==> config.mk <==
export PLATFORM = ihp-sg13g2
export DESIGN_NAME = knn_sched
export DESIGN_NICKNAME = d
export VERILOG_FILES = /design/src/rtl/knn_sched.sv
export SDC_FILE = /design/constraint.sdc
export NUM_CORES = 1
export LEC_CHECK = 0
export ABC_CLOCK_PERIOD_IN_PS = 1100
export BUFFER_PORTS_ARGS = -buffer_cell sg13g2_buf_2
export CORE_MARGIN = 25
export CORE_UTILIZATION = 37
export DETAILED_ROUTE_END_ITERATION = 10
export GPL_TIMING_DRIVEN = 0
export REMOVE_ABC_BUFFERS = 1
export SYNTH_ARGS = -nofsm -noshare
export SYNTH_HDL_FRONTEND = slang
export SYNTH_SLANG_ARGS = --single-unit
export TNS_END_PERCENT = 10
==> constraint.sdc <==
create_clock -name clk -period 1.1 [get_ports clk]
set_input_delay 0.22 -clock clk [delete_from_list [all_inputs] [get_ports clk]]
set_output_delay 0.22 -clock clk [all_outputs]
set_load 0.005 [all_outputs]
==> src/rtl/knn_sched.sv <==
// knn_sched: walks the training ROM one instance at a time through update_knn, then runs knn_vote once.
// Optional watchdog under macro KNN_TIMEOUT_EN aborts a stalled handshake after TIMEOUT_CYC cycles.
module knn_sched #(
  parameter int TRAIN_PER_DIGIT = 180,
  parameter int ADDR_W          = 15,
  parameter int TIMEOUT_CYC     = 1023
) (
  input  logic              clk,
  input  logic              rst,
  input  logic              start,
  output logic              busy,
  output logic              done,
  output logic [3:0]        digit_out,
  output logic              err,
  output logic [ADDR_W-1:0] train_addr,
  output logic              train_ce,
  output logic              upd_start,
  input  logic              upd_done,
  output logic [3:0]        upd_offset,
  output logic              vote_start,
  input  logic              vote_done,
  input  logic [3:0]        vote_result
);

  localparam int IDX_W = (TRAIN_PER_DIGIT > 1) ? $clog2(TRAIN_PER_DIGIT) : 1;
  localparam logic [ADDR_W-1:0] LAST_ADDR = ADDR_W'(10 * TRAIN_PER_DIGIT - 1);
  localparam logic [IDX_W-1:0]  LAST_IDX  = IDX_W'(TRAIN_PER_DIGIT - 1);

  if (TRAIN_PER_DIGIT < 1 || ADDR_W > 30 || (10 * TRAIN_PER_DIGIT) > (1 << ADDR_W) || TIMEOUT_CYC < 1)
  begin : g_bad_cfg
    $error("knn_sched: invalid parameter combination");
  end

  typedef enum logic [2:0] {
    S_IDLE,
    S_FETCH,
    S_UPD,
    S_VOTE,
    S_FIN
  } state_t;

  state_t            state;
  state_t            state_nxt;
  logic [IDX_W-1:0]  idx;
  logic [IDX_W-1:0]  idx_nxt;
  logic [ADDR_W-1:0] addr_nxt;
  logic [3:0]        cls_nxt;
  logic [3:0]        digit_nxt;
  logic              timeout;

`ifdef KNN_TIMEOUT_EN
  localparam int WAIT_W = $clog2(TIMEOUT_CYC + 1);
  localparam logic [WAIT_W-1:0] WAIT_LAST = WAIT_W'(TIMEOUT_CYC - 1);

  logic [WAIT_W-1:0] wait_cnt;

  // Counter restarts on every state change, so each UPD/VOTE visit gets a full window.
  always_ff @(posedge clk) begin
    if (rst) begin
      wait_cnt <= '0;
    end else if (state_nxt != state) begin
      wait_cnt <= '0;
    end else if (state == S_UPD || state == S_VOTE) begin
      wait_cnt <= wait_cnt + 1'b1;
    end
  end

  assign timeout = (state == S_UPD || state == S_VOTE) && (wait_cnt == WAIT_LAST);

  always_ff @(posedge clk) begin
    if (rst) begin
      err <= 1'b0;
    end else if (state == S_IDLE && start) begin
      err <= 1'b0;
    end else if ((state == S_UPD && !upd_done && timeout) ||
                 (state == S_VOTE && !vote_done && timeout)) begin
      err <= 1'b1;
    end
  end
`else
  assign timeout = 1'b0;
  assign err     = 1'b0;
`endif

  always_ff @(posedge clk) begin
    if (rst) begin
      state <= S_IDLE;
    end else begin
      state <= state_nxt;
    end
  end

  always_comb begin
    state_nxt = state;
    addr_nxt  = train_addr;
    idx_nxt   = idx;
    cls_nxt   = upd_offset;
    digit_nxt = digit_out;
    case (state)
      S_IDLE: begin
        if (start) begin
          state_nxt = S_FETCH;
          addr_nxt  = '0;
          idx_nxt   = '0;
          cls_nxt   = 4'd0;
        end
      end
      S_FETCH: state_nxt = S_UPD;
      S_UPD: begin
        if (upd_done) begin
          if (train_addr == LAST_ADDR) begin
            state_nxt = S_VOTE;
          end else begin
            state_nxt = S_FETCH;
            addr_nxt  = train_addr + 1'b1;
            // Class advances only when the within-class index wraps.
            if (idx == LAST_IDX) begin
              idx_nxt = '0;
              cls_nxt = upd_offset + 4'd1;
            end else begin
              idx_nxt = idx + 1'b1;
            end
          end
        end else if (timeout) begin
          state_nxt = S_FIN;
          digit_nxt = 4'hF;
        end
      end
      S_VOTE: begin
        if (vote_done) begin
          state_nxt = S_FIN;
          digit_nxt = vote_result;
        end else if (timeout) begin
          state_nxt = S_FIN;
          digit_nxt = 4'hF;
        end
      end
      S_FIN:   state_nxt = S_IDLE;
      default: state_nxt = S_IDLE;
    endcase
  end

  // Outputs are decoded from the next state so they line up with the state register.
  always_ff @(posedge clk) begin
    if (rst) begin
      busy       <= 1'b0;
      done       <= 1'b0;
      train_ce   <= 1'b0;
      upd_start  <= 1'b0;
      vote_start <= 1'b0;
      train_addr <= '0;
      upd_offset <= 4'd0;
      digit_out  <= 4'd0;
      idx        <= '0;
    end else begin
      busy       <= (state_nxt != S_IDLE);
      done       <= (state_nxt == S_FIN);
      train_ce   <= (state_nxt == S_FETCH);
      upd_start  <= (state_nxt == S_UPD);
      vote_start <= (state_nxt == S_VOTE);
      train_addr <= addr_nxt;
      upd_offset <= cls_nxt;
      digit_out  <= digit_nxt;
      idx        <= idx_nxt;
    end
  end

endmodule

* Word-level counts from Yosys, hierarchy flattened
Cells that the tools add are included.
** Storage, ports and cells
- Bits in registers :: 39
- Logic and storage cells :: 52
- Input port bits :: 9
** Operators by class
- Add/subtract/negate cells :: 3
- Reductions and logical operators :: 6
- Equal/unequal tests :: 13
- Multiplexer cells :: 20
** Operator list (number)
- 15-bit 2-to-1 mux :: 3
- 8-bit 2-to-1 mux :: 4
- 15-bit case mux with 2 select lines :: 1
- 4-bit 2-to-1 mux :: 5
- 8-bit case mux with 2 select lines :: 1
- 15-bit by 1-bit adder with 15-bit output (second input constant) :: 1
- 15-bit by 11-bit equality test with 1-bit output (second input constant) :: 1
- 3-bit by 2-bit equality test with 1-bit output (second input constant) :: 4
- 3-bit case mux with 4 select lines :: 1
- 3-bit 2-to-1 mux :: 3
- 8-bit by 1-bit adder with 8-bit output (second input constant) :: 1
- 8-bit equality test (second input constant) :: 1
- 2-bit != test (second input constant) :: 4
- 4-bit case mux with 2 select lines :: 1
- 3-bit by 1-bit equality test with 1-bit output (second input constant) :: 2
- 5-bit AND reduction :: 1
- 4-bit by 1-bit adder with 4-bit output (second input constant) :: 1
- 4-bit AND reduction :: 1
- 3-bit equality test (second input constant) :: 1
- 3-bit logical NOT :: 1
- 3-bit nonzero test :: 1
- 2-bit 2-to-1 mux :: 1
- 2-bit AND reduction :: 1
- 2-bit nonzero test :: 1

* Longest topological paths before layout
Gate-level depths: netlist of run 1.
- Word-level depth :: 5
- Depth in mapped cells :: 8

* Worst setup path after synthesis of run 1
OpenSTA, ideal clock, no wires.
- Path type :: register -> register
- From :: register train_addr[2]
- To :: register train_addr[14]
- Path slack :: -0.075 ns
- Stages on the path, launching flop included :: 6
- Library setup time :: 0.126 ns
- Data required time :: 0.974 ns
- Period minus slack after synthesis :: 1.175 ns
- Data arrival time :: 1.049 ns
- Path through :: dfrbpq_1 nand4_1 nor4_2 nand2_2 or3_1 a21oi_1
** Between the ends
- Cells in the longest elaborated chain, start to end :: 4
- Elaborated cells on any way between the ends :: 7
** Ends and longest elaborated chain
- from (decl) :: RTL line 15 : output logic [ADDR_W-1:0] train_addr,
- from (signal assigned) :: RTL line 161 : train_addr <= addr_nxt;
- 15-bit by 1-bit adder with 15-bit output :: RTL line 115 : addr_nxt = train_addr + 1'b1;
- 15-bit 2-to-1 mux :: RTL line 111 : if (train_addr == LAST_ADDR) begin
- 15-bit 2-to-1 mux :: RTL line 110 : if (upd_done) begin
- 15-bit case mux with 2 select lines :: RTL line 99 : case (state)
Parallel ways exist; a longest one is shown, timed or not. The select of a mux whose other input is x is not followed.
A chain may end at the register's enable or synchronous reset.

* Final worst setup path of run 1
- From :: register train_addr[12]
- To :: register upd_offset[2]
** Between the ends
- Cells in the longest elaborated chain, start to end :: 3
** Ends and longest elaborated chain
- 15-bit by 11-bit equality test with 1-bit output :: RTL line 111
- 2-bit != test (no source line)
- 5-bit AND reduction (no source line)
- to (signal assigned) :: RTL line 162 : upd_offset <= cls_nxt;
- to (decl) :: RTL line 19 : output logic [3:0] upd_offset,
No other way between the ends.

==> results of run 1 <==
worst max-delay path, stage by stage (launching register included):
cell	delay [ns]
dfrbpq_2	0.20
nor4_2	0.16
nand3_1	0.11
buf_4	0.11
o21ai_1	0.13
buf_4	0.16
a21oi_2	0.08
nand2_2	0.04
mux2_1	0.15
state kept, by name, indices dropped and copies added, names as in the netlist:
register	count
done	1
upd_start	1
train_addr	15
train_ce	1
digit_out	4
upd_offset	4
idx	8
vote_start	1
state	2
busy	1
cell families after synthesis:
| group | share of synthesized area |
|---|---|
| multiplexers | 0.0150 |
| AND/OR/NAND/NOR | 0.273 |
| XOR/XNOR | 0.0233 |
| AO/OA/AOI/OAI | 0.146 |
| flip-flops | 0.498 |
| other | 0.00388 |
| buffers and inverters | 0.0417 |
power by group through the flow:
stage / sequential [uW] / combinational, uW / clock, uW
after floorplan: 1940 / 103 / 0
after global placement: 1940 / 165 / 0
after detailed placement: 1940 / 184 / 0
after CTS: 1920 / 217 / 650
after global routing: 1920 / 256 / 713
final: 1920 / 229 / 629
per-layer routing:
| metal | vias to the layer above | global-route usage |
|---|---|---|
| Metal4 | 0 | 0 |
| Metal1 | 1017 | - |
| Metal3 | 29 | 0.0723 |
| Metal2 | 822 | 0.130 |
| Metal5 | - | 0 |
placed cells by master, fill, tap and decap left out, types with 5 or more instances in the layout:
| cell | Yosys | routed |
|---|---|---|
| nor2_2 | 3 | 6 |
| a22oi_1 | 5 | 5 |
| tiehi | 1 | 38 |
| nor3_1 | 10 | 9 |
| buf_4 | 0 | 16 |
| nand3_1 | 9 | 9 |
| buf_1 | 6 | 21 |
| o21ai_1 | 26 | 26 |
| inv_1 | 7 | 7 |
| nand2_1 | 17 | 14 |
| dfrbpq_1 | 38 | 27 |
| a21oi_1 | 22 | 20 |
| or3_1 | 6 | 6 |
| dfrbpq_2 | 0 | 11 |
| nor2_1 | 29 | 26 |
| buf_2 | 3 | 40 |
worst max path at each step:
stage,startpoint,end,slack [ns],cells past startpoint
3_5_place_dp,done$_SDFF_PP0_,train_addr[14]$_SDFFE_PP0P_,-0.47,9
6_report,train_addr[12]$_SDFFE_PP0P_,upd_offset[2]$_SDFFE_PP0P_,-0.16,8
2_1_floorplan,done$_SDFF_PP0_,train_addr[7]$_SDFFE_PP0P_,-0.25,6
5_1_grt,train_addr[12]$_SDFFE_PP0P_,upd_offset[0]$_SDFFE_PP0P_,-0.29,8
4_1_cts,train_addr[12]$_SDFFE_PP0P_,upd_offset[2]$_SDFFE_PP0P_,-0.16,8
3_3_place_gp,done$_SDFF_PP0_,train_addr[9]$_SDFFE_PP0P_,-0.63,6
through the flow:
stage,power (uW),hold slack [ns],instance area [um^2],TNS (ns)
6_report,2780,0.166,4760,-3.16
5_1_grt,2890,0.142,4760,-6.29
4_1_cts,2790,0.155,4720,-2.86
3_5_place_dp,2120,0.305,4310,-10.28
3_3_place_gp,2110,0.297,4220,-13.96
2_1_floorplan,2040,0.273,3890,-4.25
repair_timing:
| item | 4_1_cts | 5_1_grt |
|---|---|---|
| endpoints found under the hold margin | 0 | 0 |
| setup buffers | 18 | 4 |
| pin swaps | 16 | 8 |
| setup endpoints to repair | 31 | 35 |
| resized for setup | 34 | 4 |
layout make-up:
class                      count  area share
clock inverter                 2     0.00229
sequential                    38       0.395
timing repair buffer          70       0.139
clock buffer                   9      0.0274
multi-input combinational    172       0.367
tie                           39      0.0594
inverter                       7     0.00952
==> results.toml, run 1 <==
[floorplan]
rows = 26
io_pins = 38
fp.dieW_um = 151
core_area_um2 = 9810
initial_utilization = 0.381
dieArea_um2 = 22700
tap-cell-count = 0
die_h_um = 151

[place]
place_worst_setup_slack_ns = -0.467
numPortBuffers = 36
placed_cells_incl_taps = 305
dp_hpwl_mm = 5.60
gp_congestion = 0.462

[cts]
cts_made_buffers = 9
clk_latency_ns = 0.23
path_clk_slew_ns = 0.04
cts_max_level = 3
cts_sinks = 38
cts_buffer_depth = 2
cts_tree = "built"
cts_root_buf = "buf_4"
postCtsHoldBufs = 0

[synthesis]
seq_area_frac_synth = 0.498
synth_most_common_cell = "dfrbpq_1"
synth_cell_types = 35
synth.avg_cell_area_um2 = 16.3
netlist_area_um2 = 3740
synth.area.top_cells = "dfrbpq_1 (50%), o21ai_1 (6.3%), nor2_1 (5.6%)"
syn_inst = 230
synth_commonest_cells = "dfrbpq_1 (38), nor2_1 (29), o21ai_1 (26)"
yosys_warnings = 1
ys_seq_elements = 38
synth_largest_area_cell = "dfrbpq_1"
ys.flop_type = "dfrbpq_1"
yosysTopAreaCellShare = 0.498

[detailed_routing]
drt_first_pass_iters = 4
detail_route.wirelength_mm = 7.75
drc = 0
routedWlPerCell_um = 23.0
wl_metal2_mm = 4.49
route.metal3.wl_mm = 3.15
top_layer = "Metal4"
vias_per_cell = 5.54
ant_nets = 0
vias = 1868
metal4WireLength_um = 105
drtIter0Drc = 94

[outcome]
status = "finished, violations left"
violations = "setup timing"

[setup_path]
timing.rr.end = "upd_offset[2]$_SDFFE_PP0P_"
endpoint_kind = "register"
reg2reg_slack_ns = -0.16
reg2reg_depth = 8
criticalPathCategory = "register to register"
startpoint_type = "register"
cp_data_required_time_ns = 1.21
rr_startpoint = "train_addr[12]$_SDFFE_PP0P_"
arrival_ns = 1.38
path_max_fanout = 8

[pwr]
power_frac_comb = 0.082
peakVddDrop_mv = 2.65
clock_power_share = 0.226
switching_share = 0.172
p_sw_uw = 477
powerDensity_nw_per_um2 = 583
p_leak_uw = 0.330
pwr-share-seq = 0.692
power.internal_uw = 2300

[global_routing]
grt_max_degree = 9
grt_pass1_wl_mm = 12.1
grt-ovfl-total = 0
antenna_found_initial = 0
grt_pass1_vias = 1840
track_usage = 0.0489

[min_path]
min_to = "digit_out[0]$_SDFFE_PP0P_"
hold_path.class = "input pin to register"
hold_depth = 3
min_from = "vote_result[0]"

[layout]
multi_input_area_um2 = 1750
layout-drive-gt1-share = 0.273
stdcell_count = 337
regArea_um2 = 1880
fin_util = 0.485
syn2layout_area_growth_pct = 27.4
fin_nets = 346
antenna_cells = 0
fill_cells = 615

[sta]
skew_ns = 0.00561
layout_min_cycle_time_ns = 1.26
maxSlewHeadroom = 0.874
clock.fmax_mhz = 792
drv_fanout = 0
slew_violations = 0
setup_violations = 29
rsz0062_at_grt = "true"
tightest_slew_ns = 0.316
min_period_over_period = 1.15
setup_ws_ns = -0.163
final_hold_viol_count = 0

[flow_run]
cap_violations = 0
(Power assumes the default switching activity.)
==> run 2: changes to the inputs <==
Settings changed: PLACE_DENSITY set to 0.62.
==> run 2 against run 1 <==
  * The run still ends with setup timing unresolved
  * Clock power decreased by 1%
  * Critical endpoint is now vote_start$_SDFF_PP0_
  * Worst hold slack worse by 0.0015 ns
  * Utilization grew 1.1 points
  * Sequential cell count did not move
  * First-iteration DRC count increased by 38%
  * Routed wire length rose by 0.65%
  * Cell count increased by 3.3%
  * Combinational power up 9.6%
  * Register-to-register slack worse by 0.02 ns
  * Global-route usage is 0.076 points lower
  * Power up 0.59%
  * Non-clock buffer count up 11
==> results.toml, run 2 (synthesis gave the netlist of run 1 again) <==
[pwr]
powerDensity_nw_per_um2 = 574
p_leak_uw = 0.327
pwr-share-seq = 0.687
p_sw_uw = 476
clock_power_share = 0.223
switching_share = 0.170
peakVddDrop_mv = 6.98
power_frac_comb = 0.090
power.internal_uw = 2320

[floorplan]
fp.dieW_um = 151
tap-cell-count = 0
dieArea_um2 = 22700
core_area_um2 = 9810
initial_utilization = 0.381
io_pins = 38
rows = 26
die_h_um = 151

[place]
numPortBuffers = 36
dp_hpwl_mm = 5.45
gp_congestion = 0.463
place_worst_setup_slack_ns = -0.697
place_area_um2 = 4320

[cts]
cts_tree = "built"
clk_latency_ns = 0.23
cts_buffer_depth = 2
cts_root_buf = "buf_4"
path_clk_slew_ns = 0.04
cts_max_level = 3
cts_sinks = 38
cts_made_buffers = 9

[sta]
maxSlewHeadroom = 0.883
rsz0062_at_grt = "true"
setup_ws_ns = -0.181
tightest_slew_ns = 0.294
slew_violations = 0
min_period_over_period = 1.16
layout_min_cycle_time_ns = 1.28
tns_ns = -3.15
setup_violations = 31
final_hold_viol_count = 0
clock.fmax_mhz = 781
drv_fanout = 0
skew_ns = 0.00588

[layout]
fin_util = 0.496
antenna_cells = 0
final_common_cell = "buf_2"
final_cell_area_um2 = 4870
top_regs = "train_addr (15), idx (8)"
fin_nets = 357
layout-drive-gt1-share = 0.284
final_cell_mix = "buf_2 (44), tiehi (38), buf_1 (29)"
syn2layout_area_growth_pct = 30.2
largest_register_ffs = 15
regMostFlops = "train_addr"

[setup_path]
cp_data_required_time_ns = 1.21
cp_slowest_cell = "dfrbpq_2"
path_depth = 8
critPathBufInv = 2
reg2reg_slack_ns = -0.18
criticalPathCategory = "register to register"
arrival_ns = 1.39
reg2reg_depth = 8
timing.rr.end = "vote_start$_SDFF_PP0_"
crit_path_max_incr_delay_ns = 0.19
rr_startpoint = "train_addr[12]$_SDFFE_PP0P_"
path_max_fanout = 3
endpoint_kind = "register"
cp_top_family = "simple AND/OR/NAND/NOR gates"
startpoint_type = "register"
crit_chain = "nor4_2, nand3_1, buf_1, buf_1, o21ai_1, a21oi_1, nor4_2, nor2b_1"

[min_path]
hold_path.class = "input pin to register"
hold_depth = 3
min_from = "vote_result[2]"
min_to = "digit_out[2]$_SDFFE_PP0P_"

[detailed_routing]
drtIter0Drc = 130
wl_metal2_mm = 4.23
vias_per_cell = 5.54
drt_first_pass_iters = 4
routedWlPerCell_um = 22.4
metal4WireLength_um = 189
ant_nets = 0
detail_route.wirelength_mm = 7.80
route.metal3.wl_mm = 3.38
vias = 1927
drc = 0

[global_routing]
antenna_found_initial = 0
track_usage = 0.0481
grt_pass1_wl_mm = 12.1
grt-ovfl-total = 0
grt_pass1_vias = 1925
grt_max_degree = 9

[flow_run]
cap_violations = 0

[outcome]
status = "finished, violations left"
violations = "setup timing"
## run 2: cell types whose count changed in the layout (fill, tap and decap cells not counted), moves of 2 or more
cell and delta:
buf_1 +8, buf_2 +4, buf_4 -2, dfrbpq_1 -2, dfrbpq_2 +2
## run 2: worst max path at each step
stage	startpoint	end	slack (ns)
global route	train_addr[12]$_SDFFE_PP0P_	vote_start$_SDFF_PP0_	-0.29
finish	train_addr[12]$_SDFFE_PP0P_	vote_start$_SDFF_PP0_	-0.18
global placement	done$_SDFF_PP0_	idx[3]$_SDFFE_PP0P_	-0.62
detailed placement	done$_SDFF_PP0_	train_addr[7]$_SDFFE_PP0P_	-0.70
floorplan	done$_SDFF_PP0_	train_addr[7]$_SDFFE_PP0P_	-0.25
CTS	train_addr[12]$_SDFFE_PP0P_	upd_offset[2]$_SDFFE_PP0P_	-0.15
## run 2: through the flow
step / hold slack, ns / total power (uW) / instances
floorplan: 0.273 / 2040 / 256
global placement: 0.295 / 2110 / 292
detailed placement: 0.302 / 2130 / 306
CTS: 0.158 / 2800 / 339
global route: 0.149 / 2910 / 348
finish: 0.165 / 2800 / 348
## run 2: area by class of cell
cell class              instances  area, um^2
inverters                       7        45.4
multi-input cells             172        1760
clock inverters                 2        10.9
repair buffers                 81         753
tie cells                      39         283
clock buffers                   9         131
flip-flops and latches         38        1890
fillers                       598        4940
## run 2: routing by layer
metal   vias to the layer above  part of all wire  track usage
Metal4                        0             0.024            0
Metal2                      854              0.54        0.121
Metal3                       36              0.43       0.0763
Metal1                     1037                 -            -
Metal5                        -                 0            0
## run 2: power by group through the flow
stage	registers (uW)	clock network, uW	logic [uW]
after global routing	1920	709	282
final	1920	623	251
after CTS	1920	644	237
after detailed placement	1940	0	190
after global placement	1940	0	167
after floorplan	1940	0	103
## run 2: worst min-delay path: cells and delay by family
kind,cells,cell delay [ns]
buffers and inverters,1,0.06
AO/OA/AOI/OAI,1,0.05
AND/OR/NAND/NOR,1,0.03
## run 2: repair_timing
item                                    4_1_cts  5_1_grt
pin swaps                                    14       25
gates resized for setup                      31       15
hold buffers                                  0        0
setup buffers                                23        9
endpoints found under the setup margin       31       35
==> run 3: changes to the inputs <==
Settings changed: REMOVE_ABC_BUFFERS 1 to unset.
==> run 3 against run 2 <==
  * The flow still finishes with violations (setup timing)
  * Final area rose by 3.1%
  * Sequential power about the same
  * Sequential share of layout area decreased by 1.2 points
  * Clock power increased by 9.6%
  * Critical path depth did not move
  * Worst hold slack worse by 0.0030 ns
  * First-iteration DRC count decreased by 6.9%
  * Maximum frequency is 3.2% higher
  * Via count fell by 0.67%
  * Power rose by 4.3%
  * Sequential cell count did not move
  * Largest power group unchanged
==> results.toml, run 3 (synthesis gave the netlist of run 1 again) <==
[sta]
setup_ws_ns = -0.141
holdWs_ns = 0.161
rsz0062_at_grt = "true"
layout_min_cycle_time_ns = 1.24
drv_fanout = 0
maxSlewHeadroom = 0.895
tns_ns = -2.47
setup_violations = 30
skew_ns = 0.00920
clock.fmax_mhz = 806
final_hold_viol_count = 0
slew_violations = 0
min_period_over_period = 1.13
tightest_slew_ns = 0.263

[pwr]
p_leak_uw = 0.322
peakVddDrop_mv = 4.02
powerDensity_nw_per_um2 = 581

[floorplan]
initial_utilization = 0.381
rows = 26
die_h_um = 151
fp.dieW_um = 151
core_area_um2 = 9810
dieArea_um2 = 22700
io_pins = 38
tap-cell-count = 0

[layout]
fill_cells = 588
final_cell_mix = "buf_2 (44), tiehi (38), dfrbpq_1 (27)"
layout-drive-gt1-share = 0.300
final_common_cell = "buf_2"
stdcell_count = 347
fin_nets = 352
antenna_cells = 0
regArea_um2 = 1880
largest_register_ffs = 15
regMostFlops = "train_addr"
multi_input_area_um2 = 1770
syn2layout_area_growth_pct = 34.2
top_regs = "train_addr (15), idx (8)"

[detailed_routing]
route.metal3.wl_mm = 3.21
wl_metal2_mm = 4.69
drt_first_pass_iters = 4
vias_per_cell = 5.52
ant_nets = 0
routedWlPerCell_um = 23.2
drtIter0Drc = 121
drc = 0
metal4WireLength_um = 143
detail_route.wirelength_mm = 8.04
vias = 1914

[cts]
cts_root_buf = "buf_4"
cts_sinks = 38
cts_buffer_depth = 2
cts_tree = "built"
path_clk_slew_ns = 0.05
cts_made_buffers = 9
clk_latency_ns = 0.23
cts_max_level = 3

[setup_path]
startpoint_type = "register"
critPathBufInv = 2
arrival_ns = 1.35
cp_slowest_cell = "or4_1"
cp_data_required_time_ns = 1.21
path_max_fanout = 8
reg2reg_slack_ns = -0.14
cp_top_family = "simple AND/OR/NAND/NOR gates"
criticalPathCategory = "register to register"
endpoint_kind = "register"
crit_chain = "nand2b_1, or4_1, o21ai_1, buf_2, buf_8, a21oi_2, nand2_2, mux2_1"
crit_path_max_incr_delay_ns = 0.24

[flow_run]
cap_violations = 0

[outcome]
violations = "setup timing"
status = "finished, violations left"

[place]
dp_hpwl_mm = 5.70
placed_cells_incl_taps = 312
gp_congestion = 0.457
numPortBuffers = 36

[global_routing]
track_usage = 0.0512
grt_pass1_vias = 1949
grt_pass1_wl_mm = 12.5
antenna_found_initial = 0
grt_max_degree = 9
grt-ovfl-total = 0

[min_path]
hold_path.class = "input pin to register"
## run 3: changes by cell type in the layout (fill, tap and decap cells not counted), sizes merged
cell and delta:
buf -1
## run 3: layer usage
layer | vias to the layer above | global-route usage | part of all wire
Metal4 | 0 | 0 | 0.018
Metal3 | 34 | 0.0755 | 0.40
Metal5 | - | 0 | 0
Metal2 | 846 | 0.137 | 0.58
Metal1 | 1034 | - | -
## run 3: tightest hold or removal path, delay by kind of cell
kind | cells | cell delay, ns
buffers and inverters | 1 | 0.06
AOI/OAI and AO/OA | 1 | 0.05
and+or+nand+nor | 1 | 0.03
## run 3: final cells by class
class | count | area share
repair buffers | 65 | 0.149
plain buffers | 11 | 0.0235
clock buffers | 13 | 0.0318
tie cells | 39 | 0.0564
flip-flops and latches | 38 | 0.375
clock inverters | 2 | 0.00217
inverters | 7 | 0.00904
multi-input cells | 172 | 0.354
## run 3: what timing repair did
item                                    in CTS  in global routing
resized for setup                           39                  5
setup buffers                               16                  4
hold buffers                                 0                  0
gates cloned                                 0                  0
hold endpoints to repair                     0                  0
pin swaps                                   22                 15
endpoints found under the setup margin      31                 33
## run 3: worst paths after layout
path / start / end / cells after the start
worst max-delay path: train_addr[3]$_SDFFE_PP0P_ / upd_offset[2]$_SDFFE_PP0P_ / 8
worst max register to register: train_addr[3]$_SDFFE_PP0P_ / upd_offset[2]$_SDFFE_PP0P_ / 8
worst min register to register: digit_out[0]$_SDFFE_PP0P_ / digit_out[0]$_SDFFE_PP0P_ / 2
worst min-delay path: vote_result[2] / digit_out[2]$_SDFFE_PP0P_ / 3
## run 3: through the flow
step           cell area [um^2]  power (uW)  setup slack (ns)   util
6_report                   5020        2920            -0.141  0.511
5_1_grt                    5020        3050            -0.220  0.511
4_1_cts                    4950        2930            -0.109  0.505
3_5_place_dp               4410        2160            -0.661  0.450
3_3_place_gp               4350        2140            -0.224  0.443
2_1_floorplan              4020        2080          -0.00631      -
## run 3: power breakdown
part	switching, uW	total, uW	internal [uW]
clock network	337	683	346
registers	14.5	1920	1910
logic	157	314	156
